[config.mk]
export PLATFORM = asap7
export DESIGN_NAME = pprm_subbytes_sequencer_flat
export DESIGN_NICKNAME = d
export VERILOG_FILES = /design/src/rtl/pprm_subbytes_sequencer_if.sv /design/src/rtl/pprm_subbytes_sequencer.sv /design/src/flat_wrapper.sv
export SDC_FILE = /design/constraint.sdc
export NUM_CORES = 1
export LEC_CHECK = 0
export BUFFER_PORTS_ARGS = -buffer_cell BUFx4_ASAP7_75t_R
export CORE_UTILIZATION = 46
export CORNER = TC
export CTS_CLUSTER_DIAMETER = 40
export CTS_CLUSTER_SIZE = 24
export DETAILED_ROUTE_END_ITERATION = 6
export GPL_TIMING_DRIVEN = 0
export PLACE_DENSITY_LB_ADDON = 0.15
export SKIP_CTS_REPAIR_TIMING = 1
export SLEW_MARGIN = 5
export SYNTH_ARGS = -nofsm -noshare
export SYNTH_HDL_FRONTEND = slang
export SYNTH_SLANG_ARGS = --single-unit
[constraint.sdc]
# times in ps, capacitances in fF
create_clock -name clk -period 540 [get_ports clk]
set_input_delay 108 -clock clk [delete_from_list [all_inputs] [get_ports clk]]
set_output_delay 108 -clock clk [all_outputs]
set_load 2 [all_outputs]
[src/rtl/pprm_subbytes_sequencer_if.sv]
// Bundles the sequencer's request, S-box and result signals.
// Latency: none; the interface is only a set of wires.
// Backpressure: none; start is accepted only while ready is high.
//
// Signals
//   start, block_in  : request from the round controller
//   ready            : sequencer idle and able to take a request
//   sbox_x, sbox_x_valid : byte stream into the shared pipelined S-box
//   sbox_y           : S-box result, fixed latency after sbox_x
//   block_out, valid : substituted state and its one-cycle completion pulse
//
// Modports
//   slave  : the sequencer itself
//   master : the environment (round controller plus S-box instance)

interface pprm_subbytes_sequencer_if;
    logic         start;
    logic [127:0] block_in;
    logic         ready;
    logic [7:0]   sbox_x;
    logic         sbox_x_valid;
    logic [7:0]   sbox_y;
    logic [127:0] block_out;
    logic         valid;

    modport slave (
        input  start,
        input  block_in,
        input  sbox_y,
        output ready,
        output sbox_x,
        output sbox_x_valid,
        output block_out,
        output valid
    );

    modport master (
        output start,
        output block_in,
        output sbox_y,
        input  ready,
        input  sbox_x,
        input  sbox_x_valid,
        input  block_out,
        input  valid
    );
endinterface

[src/rtl/pprm_subbytes_sequencer.sv]
// Byte-serial SubBytes controller: streams 16 state bytes through one shared PPRM S-box.
// Latency: 17+SBOX_LAT cycles from accepted start to the valid pulse; one block per 17+SBOX_LAT cycles.
// Backpressure: none; start is taken only in IDLE (ready high) and otherwise ignored, never queued.
//
// Ports
//   clk      : rising-edge clock
//   reset_n  : asynchronous active-low reset; also discards bytes in flight in the S-box
//   bus      : slave side of pprm_subbytes_sequencer_if (request, S-box stream, result)
//
// Byte k of a 128-bit state sits in bits [127-8k -: 8], so byte 0 is the MSB byte.

module pprm_subbytes_sequencer #(
    parameter int SBOX_LAT = 3
) (
    input  logic                       clk,
    input  logic                       reset_n,
    pprm_subbytes_sequencer_if.slave   bus
);

    // The in-flight tracker is SBOX_LAT bits deep and the collector index is
    // 4 bits, so the latency must fit between 1 and 15 cycles.
    generate
        if ((SBOX_LAT < 1) || (SBOX_LAT > 15)) begin : g_bad_sbox_lat
            $error("pprm_subbytes_sequencer: SBOX_LAT must be in 1..15");
        end
    endgenerate

    localparam logic [1:0] ST_IDLE  = 2'd0;
    localparam logic [1:0] ST_ISSUE = 2'd1;
    localparam logic [1:0] ST_DRAIN = 2'd2;

    logic [1:0]          state_q,       state_d;
    logic [127:0]        block_q,       block_d;
    logic [3:0]          issue_ctr_q,   issue_ctr_d;
    logic [3:0]          collect_ctr_q, collect_ctr_d;
    logic [SBOX_LAT-1:0] vld_sr_q,      vld_sr_d;
    logic [127:0]        result_q,      result_d;
    logic [127:0]        block_out_q,   block_out_d;
    logic                valid_q,       valid_d;

    logic                issue_vld;
    logic                tail_vld;
    logic                last_capture;
    logic [6:0]          issue_lsb;
    logic [6:0]          collect_lsb;

    // Byte k lives at bit offset 8*(15-k); for a 4-bit k, 15-k is simply ~k.
    always_comb begin
        issue_vld    = (state_q == ST_ISSUE);
        tail_vld     = vld_sr_q[SBOX_LAT-1];
        last_capture = tail_vld && (collect_ctr_q == 4'd15);
        issue_lsb    = {~issue_ctr_q, 3'b000};
        collect_lsb  = {~collect_ctr_q, 3'b000};
    end

    always_comb begin
        state_d       = state_q;
        block_d       = block_q;
        issue_ctr_d   = issue_ctr_q;
        collect_ctr_d = collect_ctr_q;
        result_d      = result_q;
        block_out_d   = block_out_q;
        valid_d       = 1'b0;

        // Issue side
        case (state_q)
            ST_IDLE: begin
                if (bus.start) begin
                    block_d       = bus.block_in;
                    issue_ctr_d   = 4'd0;
                    collect_ctr_d = 4'd0;
                    state_d       = ST_ISSUE;
                end
            end
            ST_ISSUE: begin
                issue_ctr_d = issue_ctr_q + 4'd1;
                if (issue_ctr_q == 4'd15) begin
                    state_d = ST_DRAIN;
                end
            end
            ST_DRAIN: begin
                // Leaving on the capture edge of byte 15 makes ready rise in
                // the same cycle as valid, allowing back-to-back blocks.
                if (last_capture) begin
                    state_d = ST_IDLE;
                end
            end
            default: begin
                state_d = ST_IDLE;
            end
        endcase

        // Collect side. The tracker's tail marks the cycle in which sbox_y
        // belongs to a byte we issued. It never fires in IDLE, so it cannot
        // fight the counter clear above.
        if (tail_vld) begin
            result_d[collect_lsb +: 8] = bus.sbox_y;
            collect_ctr_d              = collect_ctr_q + 4'd1;
        end

        // Publish the full state including the byte captured this cycle.
        if (last_capture) begin
            block_out_d = result_d;
            valid_d     = 1'b1;
        end

        // In-flight tracker: bit i set means a byte was issued i+1 cycles ago.
        vld_sr_d    = vld_sr_q << 1;
        vld_sr_d[0] = issue_vld;
    end

    always_ff @(posedge clk or negedge reset_n) begin
        if (!reset_n) begin
            state_q       <= ST_IDLE;
            block_q       <= '0;
            issue_ctr_q   <= '0;
            collect_ctr_q <= '0;
            vld_sr_q      <= '0;
            result_q      <= '0;
            block_out_q   <= '0;
            valid_q       <= 1'b0;
        end else begin
            state_q       <= state_d;
            block_q       <= block_d;
            issue_ctr_q   <= issue_ctr_d;
            collect_ctr_q <= collect_ctr_d;
            vld_sr_q      <= vld_sr_d;
            result_q      <= result_d;
            block_out_q   <= block_out_d;
            valid_q       <= valid_d;
        end
    end

    // sbox_x is forced to zero outside ISSUE so idle cycles toggle nothing
    // in the S-box pipeline.
    always_comb begin
        bus.ready        = (state_q == ST_IDLE);
        bus.sbox_x_valid = issue_vld;
        bus.sbox_x       = issue_vld ? block_q[issue_lsb +: 8] : 8'h00;
        bus.block_out    = block_out_q;
        bus.valid        = valid_q;
    end

endmodule

[src/flat_wrapper.sv]
// flat-port wrapper written by rule: the top's interface ports become plain ports
module pprm_subbytes_sequencer_flat 
#(
    parameter int SBOX_LAT = 3
)
  (clk, reset_n, bus_start, bus_block_in, bus_sbox_y, bus_ready, bus_sbox_x, bus_sbox_x_valid, bus_block_out, bus_valid);
  pprm_subbytes_sequencer_if bus_i ();
  input  logic clk;
  input  logic reset_n;
  input wire logic [$bits(bus_i.start)-1:0] bus_start;
  input wire logic [$bits(bus_i.block_in)-1:0] bus_block_in;
  input wire logic [$bits(bus_i.sbox_y)-1:0] bus_sbox_y;
  output wire logic [$bits(bus_i.ready)-1:0] bus_ready;
  output wire logic [$bits(bus_i.sbox_x)-1:0] bus_sbox_x;
  output wire logic [$bits(bus_i.sbox_x_valid)-1:0] bus_sbox_x_valid;
  output wire logic [$bits(bus_i.block_out)-1:0] bus_block_out;
  output wire logic [$bits(bus_i.valid)-1:0] bus_valid;
  assign bus_i.start = bus_start;
  assign bus_i.block_in = bus_block_in;
  assign bus_i.sbox_y = bus_sbox_y;
  assign bus_ready = bus_i.ready;
  assign bus_sbox_x = bus_i.sbox_x;
  assign bus_sbox_x_valid = bus_i.sbox_x_valid;
  assign bus_block_out = bus_i.block_out;
  assign bus_valid = bus_i.valid;
  pprm_subbytes_sequencer #(.SBOX_LAT(SBOX_LAT)) u_core (.clk(clk), .reset_n(reset_n), .bus(bus_i));
endmodule
==> results of run 1 <==
per-stage QoR:
step                hold WS (ps)  area (um^2)  std cells
floorplan                   46.6          275       2038
global placement            47.6          307       2484
detailed placement          47.4          309       2487
CTS                         17.1          316       2509
global route                14.1          316       2510
finish                      15.7          316       2510
Yosys cell counts (all sizes together):
cell type  number  area share
OAI21           1     0.00045
TIEHI           1     0.00017
AO21          273       0.093
OR3            13      0.0044
DFFASRHQN     390        0.57
OAI22          10      0.0057
NOR2          170       0.058
AND3            3      0.0010
BUF           118       0.041
AO221           8      0.0045
XOR2            1     0.00062
AO32            3      0.0014
AND4            3      0.0012
AO22            8      0.0041
INV           144       0.025
AND2          132       0.045
OR2            11      0.0041
OA21          168       0.067
OR5             4      0.0018
OR4             8      0.0032
AOI21           8      0.0036
NAND2         162       0.055
AND5            2      0.0016
AO222           8      0.0054
state kept, by name (all words and copies together), names as in the netlist:
signal                cells
u_core.bus.block_out    128
u_core.vld_sr_q           3
u_core.bus.valid          1
u_core.block_q          128
u_core.result_q         120
u_core.state_q            2
u_core.collect_ctr_q      4
u_core.issue_ctr_q        4
power by group through the flow:
| stage | Clock [mW] | Combinational [mW] | Sequential, mW |
|---|---|---|---|
| after floorplan | 0 | 1.61 | 1.71 |
| after global placement | 0 | 2.13 | 1.74 |
| after detailed placement | 0 | 2.15 | 1.74 |
| after CTS | 0.537 | 2.16 | 1.72 |
| after global routing | 0.560 | 2.26 | 1.74 |
| final | 0.530 | 2.16 | 1.72 |
routing by layer:
layer / track usage / wire [um] / up-vias
M5: 0.0227 / 182 / 0
M1: - / - / 6273
M7: 0 / 0 / -
M4: 0.0247 / 570 / 185
M3: 0.231 / 3080 / 1125
M2: 0.249 / 2160 / 9858
M6: 0 / 0 / 0
worst paths after layout:
| kind | from | endpoint | cells past startpoint |
|---|---|---|---|
| min in group clk | bus_block_in[22] | u_core.block_q[22] | 2 |
| max | u_core.issue_ctr_q[0] | bus_sbox_x[0] | 7 |
| min | reset_n | u_core.bus.block_out[57] | 1 |
| max reg2reg | u_core.vld_sr_q[2] | u_core.bus.block_out[111] | 7 |
| min reg2reg | u_core.vld_sr_q[1] | u_core.vld_sr_q[2] | 1 |
| max in group asynchronous | reset_n | u_core.block_q[91] | 3 |
cells by family (layout without fill, tap and decap cells):
group | after synthesis | after routing | synth area share
xor+xnor | 1 | 1 | 0.000623
compound gates | 487 | 487 | 0.185
flops | 390 | 390 | 0.574
buf+inv | 262 | 560 | 0.0655
other cells | 1 | 390 | 0.000170
simple gates | 508 | 508 | 0.175
area by class of cell:
class / instances / area [um^2]
fillers: 2944 / 238
flip-flops and latches: 390 / 148
multi-input cells: 996 / 92.8
repair buffers: 276 / 29.6
tie cells: 390 / 17.1
plain buffers: 118 / 10.5
inverters: 144 / 6.36
clock buffers: 21 / 6.30
well taps: 174 / 5.07
clock inverters: 1 / 0.408
==> results.json, run 1 <==
{
  "clockBufferDepth": 3,
  "setup_slack_ps": 25.8,
  "finalCriticalPeriod_ps": 514,
  "drtPass1Iterations": 4,
  "drc": 0,
  "drv_cap": 0,
  "path_delay_family": "buffers and inverters",
  "status": "complete, no violations",
  "die_x_um": 25.7,
  "path_clk_slew_ps": 17,
  "final_hold_viol_count": 0,
  "grt_pass1_wl_um": 9170,
  "pre_cts_ws_ps": 130,
  "htreeDepth": 1,
  "critPathMaxStageDelay_ps": 79,
  "core_um2": 554,
  "grt_pass1_vias": 16100,
  "r2r_slack_ps": 230,
  "ir_drop_v": 0.00343,
  "path_cells": "INVx1 > BUFx2 > BUFx2 > AO21x1 > AO221x1 > OAI22x1 > BUFx4",
  "grt_max_degree": 121,
  "hp-class": "in2async",
  "cp-start-kind": "flip-flop",
  "vias_per_cell": 6.95,
  "finalClockSkew_ps": 8.97,
  "fin_tns_setup_ps": 0,
  "die_area_um2": 659,
  "internal_power_mw": 2.90,
  "setup_viol": 0,
  "antenna_cells": 0,
  "cts_tree": "built",
  "insertion_delay_ps": 91,
  "period_share": 0.952,
  "path_common_cell": "BUFx2",
  "final_cell_mix": "DFFASRHQNx1 (390), TIEHIx1 (390), BUFx4 (271)",
  "power_density_nw_per_um2": 14000,
  "max-slew-margin-rel": 0.0578,
  "wl_um": 5990,
  "synth.distinct_cells": 34,
  "drv_slew": 0,
  "avgSynthCellArea_um2": 0.156,
  "die_y_um": 25.7,
  "rows": 87,
  "crit_arrival_ps": 406,
  "yosysSeqAreaShare": 0.574,
  "syn2layout_area_growth_pct": 22.7,
  "ys_ff_latch": 390,
  "place.gp.congestion": 0.610,
  "clock-root-buffer": "BUFx8",
  "clkPwrFrac": 0.120,
  "drt-initial-drc-count": 542,
  "synth_warnings": 1,
  "required_ps": 432,
  "drive_gt1_frac": 0.320,
  "crit_path_top_delay_cell": "DFFASRHQNx1",
  "start_util": 0.465,
  "cp_num_buf_inv": 4,
  "critPathMaxFanout": 10,
  "worst_pin_slew_ps": 302,
  "power_switching_mw": 1.51,
  "end_kind": "output port",
  "cts_buffers": 20,
  "ant_nets": 0,
  "dp_hpwl_um": 4460,
  "final_nets": 2475,
  "syn_inst": 1649,
  "ioPinCount": 278,
  "pwr-share-comb": 0.490,
  "crit_type": "reg2out",
  "grt_usage": 0.108,
  "clock_sinks": 390,
  "fin_total_pwr_mw": 4.41,
  "wire_per_inst_um": 2.39,
  "port_buffers": 272,
  "pwr-share-seq": 0.390,
  "grt_overflow": 0,
  "switching_share": 0.342,
  "netlist_area_um2": 258,
  "max_freq_mhz": 1940,
  "via_count": 17400,
  "post-route-util": 0.570,
  "leakage_nw": 213,
  "rsz0062_at_grt": "no"
}
Power figures use the tool's default switching activity.
==> run 2, diff against run 1 <==
--- a/config.mk
+++ b/config.mk
@@ -6,6 +6,7 @@
 export NUM_CORES = 1
 export LEC_CHECK = 0
 export BUFFER_PORTS_ARGS = -buffer_cell BUFx4_ASAP7_75t_R
+export CORE_ASPECT_RATIO = 1.2
 export CORE_UTILIZATION = 46
 export CORNER = TC
 export CTS_CLUSTER_DIAMETER = 40
@@ -13,6 +14,7 @@
 export DETAILED_ROUTE_END_ITERATION = 6
 export GPL_TIMING_DRIVEN = 0
 export PLACE_DENSITY_LB_ADDON = 0.15
+export RECOVER_POWER = 25
 export SKIP_CTS_REPAIR_TIMING = 1
 export SLEW_MARGIN = 5
 export SYNTH_ARGS = -nofsm -noshare
==> run 2 against run 1 <==
The run now ends with slew limit unresolved; sequential power is essentially flat; cell area fell by 0.16%; highest routed layer unchanged; routed wire length is 0.85% lower; via count is 0.81% lower; non-clock buffer count fell by 1; fmax fell by 0.76%; register-to-register slack worse by 9 ps.
==> results.json, run 2 (synthesized netlist as in run 1, its figures left out) <==
{
  "power_density_nw_per_um2": 14000,
  "rsz0062_at_grt": "no",
  "grt_pass1_vias": 16000,
  "drv_cap": 0,
  "drive_gt1_frac": 0.319,
  "finalCriticalPeriod_ps": 518,
  "drt-initial-drc-count": 428,
  "leakage_nw": 211,
  "die_x_um": 23.6,
  "max-slew-margin-rel": -0.307,
  "drc": 0,
  "rows": 95,
  "grt_pass1_wl_um": 9070,
  "r2r_slack_ps": 221,
  "hp-class": "reg2reg",
  "start_util": 0.466,
  "crit_type": "reg2out",
  "hold_path_end": "u_core.vld_sr_q[2]",
  "antenna_cells": 0,
  "htreeDepth": 1,
  "dp_hpwl_um": 4460,
  "critPathMaxFanout": 10,
  "placedInstanceArea_um2": 309,
  "place.gp.congestion": 0.604,
  "violations": "slew limit",
  "cts_buffers": 20,
  "drv_slew": 177,
  "required_ps": 432,
  "worst_r2r_path_depth": 7,
  "final_cell_mix": "DFFASRHQNx1 (390), TIEHIx1 (390), BUFx4 (271)",
  "cp-start-kind": "flip-flop",
  "ioPinCount": 278,
  "insertion_delay_ps": 93,
  "clock-root-buffer": "BUFx8",
  "rr_startpoint": "u_core.collect_ctr_q[0]",
  "design_area_um2": 316,
  "wl_um": 5940,
  "setup_viol": 0,
  "die_y_um": 27.9,
  "cts_tree": "built",
  "status": "finished, violations left",
  "r2r-end": "u_core.bus.block_out[11]",
  "grt_usage": 0.108,
  "fin_total_pwr_mw": 4.41,
  "crit_arrival_ps": 410,
  "grt_overflow": 0,
  "hold_depth": 1,
  "clock_sinks": 390,
  "port_buffers": 272,
  "fin_tns_setup_ps": 0,
  "clockBufferDepth": 3,
  "worst_pin_slew_ps": 418,
  "period_share": 0.960,
  "final_hold_viol_count": 0,
  "ant_nets": 0,
  "syn2layout_area_growth_pct": 22.5,
  "wire_per_inst_um": 2.35,
  "max_freq_mhz": 1930,
  "finalClockSkew_ps": 10.3,
  "die_area_um2": 659,
  "path_clk_slew_ps": 20,
  "core_um2": 553,
  "final_nets": 2474,
  "critPathLaunch": "u_core.issue_ctr_q[0]",
  "drtPass1Iterations": 4,
  "grt_max_degree": 121,
  "vias_per_cell": 6.85,
  "hold_start": "u_core.vld_sr_q[1]",
  "via_count": 17300,
  "ir_drop_v": 0.00601,
  "end_kind": "output port"
}
-- run 2: cell count changes in the layout (fill, tap and decap cells not counted), sizes merged --
cell | previous run | this run
BUF | 415 | 414
-- run 2: layer usage --
| metal | global-route usage | up-vias | wire (um) |
|---|---|---|---|
| M1 | - | 6271 | - |
| M2 | 0.244 | 9775 | 2110 |
| M3 | 0.234 | 1078 | 3050 |
| M4 | 0.0243 | 175 | 559 |
| M5 | 0.0254 | 0 | 227 |
| M6 | 0 | 0 | 0 |
| M7 | 0 | - | 0 |
-- run 2: worst max-delay path, stage by stage, from the launching register on --
cell	delay, ps
DFFASRHQNx1	81
INVx1	30
BUFx2	40
BUFx2	41
AO21x1	30
AO221x1	38
OAI22x1	22
BUFx4	33
-- run 2: area by class of cell --
class	instances	area [um^2]
plain buffers	118	10.5
clock buffers	21	6.30
clock inverters	1	0.408
fillers	2915	237
inverters	144	6.36
multi-input cells	996	92.8
flip-flops and latches	390	148
well taps	190	5.54
tie cells	390	17.1
repair buffers	275	28.7
-- run 2: worst max-delay path by stage --
| stage | end | slack (ps) | cells after the start |
|---|---|---|---|
| finish | bus_sbox_x[2] | 22 | 7 |
| global route | bus_sbox_x[0] | 10 | 7 |
| CTS | bus_sbox_x[0] | 27 | 7 |
| detailed placement | bus_sbox_x[0] | 129 | 7 |
| global placement | u_core.block_q[89] | 39 | 1 |
| floorplan | bus_sbox_x[6] | 190 | 6 |
-- run 2: power breakdown --
part,internal [mW],switching (mW),total [mW]
registers,1.47,0.252,1.72
logic,1.18,0.974,2.16
clock network,0.251,0.278,0.529
-- run 2: per-stage QoR --
step                setup slack [ps]  instances  utilization  hold slack [ps]
floorplan                        190       2038            -             46.6
global placement                38.8       2500        0.557             47.3
detailed placement               129       2503        0.560             47.1
CTS                             26.6       2525        0.572             10.8
global route                    9.98       2525        0.571             33.2
finish                          21.8       2525        0.571             37.3
==> run 3, diff against run 2 <==
--- a/config.mk
+++ b/config.mk
@@ -5,13 +5,13 @@
 export SDC_FILE = /design/constraint.sdc
 export NUM_CORES = 1
 export LEC_CHECK = 0
-export BUFFER_PORTS_ARGS = -buffer_cell BUFx4_ASAP7_75t_R
 export CORE_ASPECT_RATIO = 1.2
 export CORE_UTILIZATION = 46
 export CORNER = TC
 export CTS_CLUSTER_DIAMETER = 40
 export CTS_CLUSTER_SIZE = 24
 export DETAILED_ROUTE_END_ITERATION = 6
+export DONT_BUFFER_PORTS = 1
 export GPL_TIMING_DRIVEN = 0
 export PLACE_DENSITY_LB_ADDON = 0.15
 export RECOVER_POWER = 25
==> run 3 against run 2 <==
The run still ends with slew limit unresolved; global-route usage down 0.064 points; non-clock buffer count down 271; largest power group unchanged; combinational power down 14%; final cell count down 11%; critical path depth down 1; clock power up 1%; hold slack worse by 29 ps; via count down 6.2%; sequential share of layout area up 4.5 points; clock-buffer cell count unchanged; cell area down 8.8%; largest cell class unchanged; setup slack better by 28 ps.
==> results.json, run 3 (synthesized netlist as in run 1, its figures left out) <==
{
  "stdcell_count": 2254,
  "max-slew-margin-rel": -0.408,
  "required_ps": 432,
  "insertion_delay_ps": 93,
  "grt_overflow": 0,
  "r2r-end": "u_core.bus.block_out[31]",
  "setup_viol": 0,
  "grt_pass1_wl_um": 8870,
  "wire_per_inst_um": 2.66,
  "dp_hpwl_um": 4280,
  "drtPass1Iterations": 4,
  "placedInstanceArea_um2": 280,
  "htreeDepth": 1,
  "fin_total_pwr_mw": 4.11,
  "antenna_cells": 0,
  "final_nets": 2203,
  "hp-class": "in2async",
  "clock_sinks": 390,
  "worst_pin_slew_ps": 451,
  "multiInputGateArea_um2": 92.8,
  "via_count": 16200,
  "whs_ps": 8.77,
  "wl_um": 5990,
  "cts_buffers": 20,
  "grt_max_degree": 391,
  "die_area_um2": 659,
  "port_buffers": 0,
  "ir_drop_v": 0.00585,
  "drv_slew": 98,
  "syn2layout_area_growth_pct": 11.8,
  "crit_arrival_ps": 382,
  "vias_per_cell": 7.20,
  "fillers": 2823,
  "start_util": 0.466,
  "final_hold_viol_count": 0,
  "clockBufferDepth": 3,
  "worst_r2r_path_depth": 7,
  "finalClockSkew_ps": 9.46,
  "pre_cts_ws_ps": 155,
  "rr_startpoint": "u_core.collect_ctr_q[0]",
  "grt_pass1_vias": 14700,
  "finalCriticalPeriod_ps": 490,
  "grt_usage": 0.107,
  "cts_tree": "built",
  "ant_nets": 0,
  "drive_gt1_frac": 0.230,
  "post-route-util": 0.521,
  "drt-initial-drc-count": 316,
  "core_um2": 553,
  "seq_area_um2": 148,
  "cp-start-kind": "flip-flop",
  "crit_type": "reg2out",
  "ioPinCount": 278,
  "max_freq_mhz": 2040,
  "fin_tns_setup_ps": 0,
  "design_area_um2": 288,
  "leakage_nw": 177,
  "die_y_um": 27.9,
  "setup_slack_ps": 50.3,
  "power_density_nw_per_um2": 14300,
  "drv_cap": 0,
  "die_x_um": 23.6,
  "place.gp.congestion": 0.574,
  "rsz0062_at_grt": "no",
  "clock-root-buffer": "BUFx8",
  "final_cell_mix": "DFFASRHQNx1 (390), TIEHIx1 (390), AO21x1 (267)",
  "r2r_slack_ps": 224,
  "period_share": 0.907,
  "rows": 95,
  "critPathMaxFanout": 10,
  "dp.cells": 2228,
  "violations": "slew limit",
  "end_kind": "output port",
  "status": "finished, violations left",
  "drc": 0,
  "path_clk_slew_ps": 19
}
[run 3: changes by cell type in the layout (fill, tap and decap cells not counted)]
cell / delta
BUFx4: -271
[run 3: where the power goes]
group	internal, mW	switching (mW)	total, mW
registers	1.47	0.253	1.72
clock network	0.251	0.283	0.535
logic	0.926	0.929	1.86
total	2.65	1.47	4.11
[run 3: area by class of cell]
class	instances	area share
Clock inverter	1	0.00142
Buffer	118	0.0366
Tie cell	390	0.0593
Tap cell	190	0.0192
Sequential cell	390	0.514
Timing Repair Buffer	4	0.00355
Multi-Input combinational cell	996	0.322
Clock buffer	21	0.0219
Inverter	144	0.0221
[run 3: critical path: stages (launching register included)]
cell         delay (ps)
DFFASRHQNx1          79
INVx1                30
BUFx2                40
BUFx2                42
AO21x1               30
AO221x1              37
OAI22x1              27
[run 3: worst max path at each step]
| stage | startpoint | endpoint | slack [ps] |
|---|---|---|---|
| after floorplan | u_core.issue_ctr_q[0] | bus_sbox_x[6] | 190 |
| after global placement | u_core.issue_ctr_q[0] | bus_sbox_x[1] | 154 |
| after detailed placement | u_core.issue_ctr_q[0] | bus_sbox_x[1] | 155 |
| after CTS | u_core.issue_ctr_q[0] | bus_sbox_x[2] | 51 |
| after global routing | u_core.issue_ctr_q[0] | bus_sbox_x[2] | 38 |
| final | u_core.issue_ctr_q[0] | bus_sbox_x[0] | 50 |
[run 3: metal layers]
layer / wire, um / global-route usage / up-vias
M3: 3040 / 0.229 / 1057
M7: 0 / 0 / -
M4: 739 / 0.0481 / 173
M5: 193 / 0.0216 / 2
M6: 0 / 0 / 0
M2: 2020 / 0.227 / 9266
M1: - / - / 5729
